<file path="src/rtl/uart_alim_birimi_pkg.sv">
// Shared constants for the UART receive path: FSM encodings, baud limit,
// and the 3-sample majority helper.
package uart_alim_birimi_pkg;

   localparam logic [1:0] UART_RX_BOSTA = 2'd0;
   localparam logic [1:0] UART_RX_BASLA = 2'd1;
   localparam logic [1:0] UART_RX_VERI  = 2'd2;
   localparam logic [1:0] UART_RX_DUR   = 2'd3;

   localparam logic [15:0] UART_MIN_BAUD_DIV = 16'd8;

   function automatic logic cogunluk(input logic a, input logic b, input logic c);
      return (a & b) | (a & c) | (b & c);
   endfunction

endpackage

</file>
<file path="src/rtl/uart_alim_birimi_senkronlayici.sv">
// Flip-flop synchroniser for an asynchronous input; resets to the idle-high
// level so a line held high never produces a spurious edge out of reset.
module senkronlayici #(
   parameter int SYNC_STAGES = 2
) (
   input  logic clk_i,
   input  logic rstn_i,
   input  logic d_i,
   output logic q_o
);

   logic [SYNC_STAGES-1:0] zincir_r;

   always_ff @(posedge clk_i or negedge rstn_i) begin
      if (!rstn_i) zincir_r <= '1;
      else         zincir_r <= {zincir_r[SYNC_STAGES-2:0], d_i};
   end

   assign q_o = zincir_r[SYNC_STAGES-1];

endmodule

</file>
<file path="src/rtl/uart_alim_birimi.sv">
// 8N1 serial receive engine: start qualification, 3-sample majority voting at
// bit centre, and a one-entry valid/ready holding register for the RX FIFO.
module uart_alim_birimi
   import uart_alim_birimi_pkg::*;
#(
   parameter int SYNC_STAGES = 2,
   parameter int DATA_BIT    = 8
) (
   input  logic                clk_i,
   input  logic                rstn_i,
   input  logic                rx_en_i,
   input  logic [15:0]         baud_div_i,
   input  logic                rx_i,
   output logic [DATA_BIT-1:0] veri_o,
   output logic                veri_gecerli_o,
   input  logic                veri_hazir_i,
   output logic                cerceve_hata_o,
   output logic                tasma_hata_o,
   output logic                mesgul_o
);

   localparam int BW = $clog2(DATA_BIT + 2);

   logic                rx_s, rx_d;
   logic [1:0]          durum_r;
   logic [15:0]         div_r, sayac, yari;
   logic [BW-1:0]       bit_r;
   logic                ornek0, ornek1;
   logic [DATA_BIT-1:0] kaydir_r;
   logic                sarma, karar, oy, baslangic, dur_karar;

   senkronlayici #(.SYNC_STAGES(SYNC_STAGES)) u_senk (
      .clk_i  (clk_i),
      .rstn_i (rstn_i),
      .d_i    (rx_i),
      .q_o    (rx_s)
   );

   assign yari      = div_r >> 1;
   assign sarma     = (sayac == div_r - 16'd1);
   assign karar     = (sayac == yari + 16'd1);
   // Third sample is the live line value, so the vote resolves at yari+1.
   assign oy        = cogunluk(ornek0, ornek1, rx_s);
   assign baslangic = rx_en_i && rx_d && !rx_s;
   assign dur_karar = (durum_r == UART_RX_DUR) && rx_en_i && karar;
   assign mesgul_o  = (durum_r != UART_RX_BOSTA);

   always_ff @(posedge clk_i or negedge rstn_i) begin
      if (!rstn_i) begin
         rx_d     <= 1'b1;
         durum_r  <= UART_RX_BOSTA;
         div_r    <= UART_MIN_BAUD_DIV;
         sayac    <= '0;
         bit_r    <= '0;
         ornek0   <= 1'b1;
         ornek1   <= 1'b1;
         kaydir_r <= '0;
      end else begin
         rx_d <= rx_s;
         if (durum_r == UART_RX_BOSTA) begin
            if (baslangic) begin
               div_r   <= baud_div_i;
               sayac   <= '0;
               bit_r   <= '0;
               durum_r <= UART_RX_BASLA;
            end
         end else if (!rx_en_i) begin
            durum_r <= UART_RX_BOSTA;
         end else begin
            sayac <= sarma ? 16'd0 : sayac + 16'd1;
            if (sarma) bit_r <= bit_r + BW'(1);
            if (sayac == yari - 16'd1) ornek0 <= rx_s;
            if (sayac == yari)         ornek1 <= rx_s;
            case (durum_r)
               UART_RX_BASLA: begin
                  if (karar && oy)  durum_r <= UART_RX_BOSTA;
                  else if (sarma)   durum_r <= UART_RX_VERI;
               end
               UART_RX_VERI: begin
                  if (karar) kaydir_r <= {oy, kaydir_r[DATA_BIT-1:1]};
                  if (sarma && bit_r == BW'(DATA_BIT)) durum_r <= UART_RX_DUR;
               end
               // Leave mid-stop-bit so a back-to-back start edge is not missed.
               UART_RX_DUR: if (karar) durum_r <= UART_RX_BOSTA;
               default:     durum_r <= UART_RX_BOSTA;
            endcase
         end
      end
   end

   // Acceptance and a new load on the same cycle keep valid high with the new byte.
   always_ff @(posedge clk_i or negedge rstn_i) begin
      if (!rstn_i) begin
         veri_o         <= '0;
         veri_gecerli_o <= 1'b0;
         cerceve_hata_o <= 1'b0;
         tasma_hata_o   <= 1'b0;
      end else begin
         cerceve_hata_o <= 1'b0;
         tasma_hata_o   <= 1'b0;
         if (veri_gecerli_o && veri_hazir_i) veri_gecerli_o <= 1'b0;
         if (dur_karar) begin
            if (!oy)
               cerceve_hata_o <= 1'b1;
            else if (veri_gecerli_o && !veri_hazir_i)
               tasma_hata_o <= 1'b1;
            else begin
               veri_o         <= kaydir_r;
               veri_gecerli_o <= 1'b1;
            end
         end
      end
   end

endmodule

</file>
<file path="config.mk">
export PLATFORM = ihp-sg13g2
export DESIGN_NAME = uart_alim_birimi
export DESIGN_NICKNAME = d
export VERILOG_FILES = /design/src/rtl/uart_alim_birimi_pkg.sv /design/src/rtl/uart_alim_birimi_senkronlayici.sv /design/src/rtl/uart_alim_birimi.sv
export SDC_FILE = /design/constraint.sdc
export NUM_CORES = 1
export LEC_CHECK = 0
export BUFFER_PORTS_ARGS = -buffer_cell sg13g2_buf_1
export CELL_PAD_IN_SITES_DETAIL_PLACEMENT = 1
export CELL_PAD_IN_SITES_GLOBAL_PLACEMENT = 1
export CORE_MARGIN = 20
export CORE_UTILIZATION = 45
export CTS_BUF_LIST = sg13g2_buf_8
export DETAILED_ROUTE_END_ITERATION = 12
export GPL_ROUTABILITY_DRIVEN = 0
export PLACE_DENSITY = 0.87
export SYNTH_ARGS = -nofsm -noshare
export SYNTH_HDL_FRONTEND = slang
export SYNTH_SLANG_ARGS = --single-unit
</file>
<file path="constraint.sdc">
create_clock -name clk_i -period 2.5 [get_ports clk_i]
set_input_delay 0.375 -clock clk_i [delete_from_list [all_inputs] [get_ports clk_i]]
set_output_delay 0.375 -clock clk_i [all_outputs]
set_load 0.005 [all_outputs]
</file>
==> results of run 1 <==
==> sequential cells by signal, indices dropped and copies added (netlist names) <==
| register | count |
|---|---|
| ornek1 | 1 |
| tasma_hata_o | 1 |
| u_senk.zincir_r | 2 |
| veri_gecerli_o | 1 |
| rx_d | 1 |
| cerceve_hata_o | 1 |
| div_r | 16 |
| veri_o | 8 |
| durum_r | 2 |
| kaydir_r | 8 |
| bit_r | 4 |
| sayac | 16 |
| ornek0 | 1 |
==> path summary, 6_finish.rpt <==
path	startpoint	to	slack, ps	cells after the start
max in group asynchronous	rstn_i	kaydir_r[5]	1450	4
setup reg to reg	div_r[2]	veri_o[4]	210	9
hold / removal	u_senk.zincir_r[0]	u_senk.zincir_r[1]	200	0
min in group asynchronous	rstn_i	sayac[8]	490	1
setup / recovery	div_r[2]	veri_o[4]	210	9
hold reg to reg	u_senk.zincir_r[0]	u_senk.zincir_r[1]	200	0
==> cells in the final DEF (no fill, tap or decap), types with 2 or more instances in the layout <==
master	n
xnor2_1	29
nand2b_1	9
or4_1	7
nor2b_1	16
xor2_1	21
nor2_1	40
or4_2	2
nand3b_1	6
a22oi_1	9
nor3_1	20
nand3_1	21
a221oi_1	6
o21ai_1	21
nand4_1	26
and3_1	6
a21o_1	6
nor4_1	13
nand2_1	21
buf_8	17
buf_1	72
inv_1	25
or2_1	2
nor4_2	3
mux2_1	39
buf_2	2
or3_1	3
and4_1	10
and2_1	11
a21oi_1	13
dfrbpq_1	62
==> metrics by stage <==
stage	worst slack (ps)	cells	instance area, sq um	power, mW
global route	9.24	543	8300	3.14
CTS	214	543	8300	3.02
floorplan	711	496	7890	2.10
detailed placement	226	524	7890	2.23
finish	208	543	8300	3.01
global placement	393	524	7890	2.19
==> layout make-up <==
| class | count | area (sq um) | area share |
|---|---|---|---|
| Clock inverter | 2 | 10.9 | 0.00131 |
| Inverter | 23 | 125 | 0.0151 |
| Sequential cell | 62 | 3040 | 0.366 |
| Clock buffer | 17 | 401 | 0.0483 |
| Timing Repair Buffer | 74 | 541 | 0.0651 |
| Multi-Input combinational cell | 365 | 4190 | 0.504 |
==> power breakdown <==
part	total (mW)	internal [mW]	switching (mW)
clock network	0.785	0.496	0.289
logic	0.643	0.264	0.378
registers	1.59	1.47	0.112
total	3.01	2.23	0.779
==> critical path, delay by kind of cell (launching register included) <==
family          cells  cell delay, ps
compound gates      2             300
buf+inv             1             200
flops               1             220
mux                 2             440
simple gates        4            1000
==> metal layers <==
metal	track usage	vias up	part of all wire
Metal1	-	1887	-
Metal2	0.204	1722	0.53
Metal3	0.114	130	0.41
Metal4	0.00451	0	0.058
Metal5	0	-	0
==> cells by family after synthesis <==
group / after synthesis
compound gates: 56
xor+xnor: 50
buf+inv: 69
flops: 62
mux: 39
simple gates: 220
==> out/metrics.cfg, run 1 <==
[outcome]
outcome = finished, violations left
violations = fanout limit

[yosys]
yosysUniqueCellTypes = 37
ys_seq_area_frac = 0.385
synth_area_leaders = dfrbpq_1 39%, mux2_1 9.0%, xnor2_1 5.3%
synth-main-ff-cell = dfrbpq_1
ys_ff_latch = 62
synth_compound_area_frac = 0.0740
synth.cell_area_sq_um = 7890
synth_fp_nets = 517
synth_top_area_cell = dfrbpq_1
synth_warnings = 1
syn_inst = 496
syn_area_per_cell_sq_um = 15.9
muxShareOfSynthArea = 0.0897
synth_xor_area_frac = 0.0920
synth_top_area_share = 0.385
synth-simple-area-share = 0.275
synth_comb_area_leader = simple AND/OR/NAND/NOR gates
synth_common_cells = 62 x dfrbpq_1, 40 x nor2_1, 39 x mux2_1
yosysMostFrequentCell = dfrbpq_1

[final_layout]
drive_gt1_frac = 0.0534
final_util = 0.490
n_fill_cell = 1175
syn_to_final_growth_pct = 5.27
fin_nets = 564
n_antenna_cell = 0

[sta]
clock_skew_ps = 10.5
hold_ws_ps = 197
worst_pin_slew_ps = 477
final-hold-violation-count = 0
max_freq_mhz = 436
drv_fanout = 1
fin_crit_sh = 0.917
fin_setup_tns_ps = 0
fin_crit_ps = 2290
slew_headroom = 0.810
grt_setup_unrepaired = false
setup_viol = 0
slew_viol_final = 0

[power_and_ir_drop]
power_density_nw_per_um2 = 363
p_leak_nw = 526
peakVddDrop_v = 0.00576

[setup_path]
cp-start-kind = flip-flop
critPathArrivalTime_ps = 2400
critPathCaptureType = flip-flop
critical-path-slowest-cell = nor4_2
path_max_fanout = 8
cp_slowest_stage_delay_ps = 430
criticalPathCategory = reg2reg
path_cells = buf_1 > and2_1 > nand3_1 > mux2_1 > a22oi_1 > o21ai_1 > nand4_1 > nor4_2 > mux2_1
cp.required_ps = 2610
cp_common_cell = mux2_1

[clocking]
cts.clk_slew.worst_paths_ps = 30
cts-root-buf = buf_8
cts_tree = built
h-tree-depth = 4
cts_buffer_depth = 2
cts_hold_buf = 0
cts.sinks = 62
post_cts_resize_count = 0
cts_setup_buffers = 0
insertion_delay_ps = 230
cts_made_buffers = 17

[global_route]
grt_pass1_vias = 3824
antenna_found_initial = 0
grt_pass1_wl_um = 25900
grt_max_degree = 17
grt.total_usage = 0.0778
overflow = 0

[place]
hpwlAfterDp_um = 12800
port-buffer-count = 32

[worst_hold_path]
hold_path_class = reg2reg

[drt]
wl_metal4_um = 949
vias_per_cell = 6.89
vias = 3739
drc_errors = 0
routed_wl_um = 16400
dr.first_iter.drc_count = 245
wl_metal2_um = 8650
first_pass_iters = 4
ant_nets = 0
wl_per_cell_um = 30.1
wl_metal3_um = 6770

[floorplan]
initial_core_util = 0.465
core-area_sq_um = 17000
die_area_sq_um = 29700
tap_cells = 0
die_w_um = 172
fp-row-count = 34
die_h_um = 172
io_pins = 33

[job]
cap_viol_max_count = 0

Note: power is estimated with default switching activity, not from simulation.
==> run 2: changes to the inputs <==
--- a/config.mk
+++ b/config.mk
@@ -8,7 +8,6 @@
 export BUFFER_PORTS_ARGS = -buffer_cell sg13g2_buf_1
 export CELL_PAD_IN_SITES_DETAIL_PLACEMENT = 1
 export CELL_PAD_IN_SITES_GLOBAL_PLACEMENT = 1
-export CORE_MARGIN = 20
 export CORE_UTILIZATION = 45
 export CTS_BUF_LIST = sg13g2_buf_8
 export DETAILED_ROUTE_END_ITERATION = 12
==> run 2 against run 1 <==
Effect of this change: clock power down 0.5%; worst setup slack better by 22 ps; non-clock buffer count up 2; wire length up 0.22%; largest cell class unchanged; the run still ends with fanout limit unresolved; count of clock-buffer cells in the layout unchanged; critical path depth up 1; highest routed layer is now Metal5; sequential share of layout area about the same; combinational power up 2%.
==> out/metrics.cfg, run 2 (same netlist as run 1, synthesis figures left out) <==
[outcome]
outcome = finished, violations left
violations = fanout limit

[sta]
drv_fanout = 1
slew_viol_final = 0
fin_crit_sh = 0.908
fin_setup_tns_ps = 0
slew_headroom = 0.863
max_freq_mhz = 440
grt_setup_unrepaired = false
fin_crit_ps = 2270
worst_pin_slew_ps = 344
setup_viol = 0
hold_ws_ps = 195
clock_skew_ps = 5.61
final-hold-violation-count = 0

[global_route]
grt_pass1_wl_um = 26600
antenna_found_initial = 0
grt_pass1_vias = 3938
overflow = 0
grt.total_usage = 0.0825
grt_max_degree = 17

[final_layout]
final_common_cell = buf_1
n_antenna_cell = 0
fin_nets = 566
syn_to_final_growth_pct = 5.40
layout_common_cells = 76 x buf_1, 62 x dfrbpq_1, 40 x nor2_1, 39 x mux2_1, 29 x xnor2_1
n_fill_cell = 1175
fin_area_sq_um = 8320
reg.largest.list = div_r (16), sayac (16)
drive_gt1_frac = 0.0495
fin_cells = 545

[floorplan]
io_pins = 33
fp-row-count = 34
initial_core_util = 0.465
core-area_sq_um = 17000
die_h_um = 167
tap_cells = 0
die_w_um = 167
die_area_sq_um = 28000

[drt]
dr.first_iter.drc_count = 252
vias = 3821
vias_per_cell = 7.01
routed_wl_um = 16400
drc_errors = 0
wl_per_cell_um = 30.1
ant_nets = 0
first_pass_iters = 4

[clocking]
cts.clk_slew.worst_paths_ps = 30
cts_setup_buffers = 0
cts_buffer_depth = 2
cts_hold_buf = 0
h-tree-depth = 4
cts.sinks = 62
insertion_delay_ps = 230
cts_made_buffers = 17
post_cts_resize_count = 0
cts_tree = built
cts-root-buf = buf_8

[place]
port-buffer-count = 32
placed_area_sq_um = 7900
hpwlAfterDp_um = 12900
place_inst = 526

[power_and_ir_drop]
peakVddDrop_v = 0.00939
power_mw = 3.01
p_leak_nw = 523
power_density_nw_per_um2 = 362

[setup_path]
critPathArrivalTime_ps = 2370
cp-start-kind = flip-flop
critPathCaptureType = flip-flop
criticalPathCategory = reg2reg
cp.required_ps = 2600
path_max_fanout = 8

[worst_hold_path]
hold_path_class = reg2reg

[job]
cap_viol_max_count = 0

run 2: path summary, 6_finish.rpt:
path / startpoint / to / slack (ps) / depth (start not counted)
worst max-delay path: div_r[2] / veri_o[1] / 230 / 10
max in group asynchronous: rstn_i / u_senk.zincir_r[0] / 1540 / 3
worst max register to register: div_r[2] / veri_o[1] / 230 / 10
worst min-delay path: u_senk.zincir_r[0] / u_senk.zincir_r[1] / 190 / 0
worst min register to register: u_senk.zincir_r[0] / u_senk.zincir_r[1] / 190 / 0
min in group asynchronous: rstn_i / sayac[0] / 480 / 1
run 2: cell type report:
| class | instances | area, sq um | area share |
|---|---|---|---|
| inverters | 23 | 125 | 0.0151 |
| flip-flops and latches | 62 | 3040 | 0.365 |
| clock inverters | 2 | 10.9 | 0.00131 |
| multi-input cells | 365 | 4190 | 0.504 |
| repair buffers | 76 | 552 | 0.0663 |
| clock buffers | 17 | 401 | 0.0482 |
run 2: worst max-delay path, stage by stage (launching register included):
cell	delay, ps
dfrbpq_1	220
buf_1	200
and2_1	170
nand3_1	180
mux2_1	180
a22oi_1	70
o21ai_1	250
nand4_1	260
nor4_2	140
buf_1	250
mux2_1	220
run 2: where the power goes:
group	total (mW)	switching, mW	internal, mW
Combinational	0.658	0.391	0.267
Clock	0.781	0.285	0.495
Sequential	1.57	0.100	1.47
run 2: routing by layer:
layer   track usage  vias up  wire length (um)
Metal5            0        -                35
Metal4      0.00618        4              1080
Metal3        0.119      145              6600
Metal1            -     1887                 -
Metal2        0.218     1785              8680
run 2: metrics by stage:
step           setup slack (ps)   util
2_1_floorplan               711      -
3_3_place_gp                412  0.466
3_5_place_dp                241  0.466
4_1_cts                     234  0.490
5_1_grt                    69.3  0.490
6_report                    230  0.490
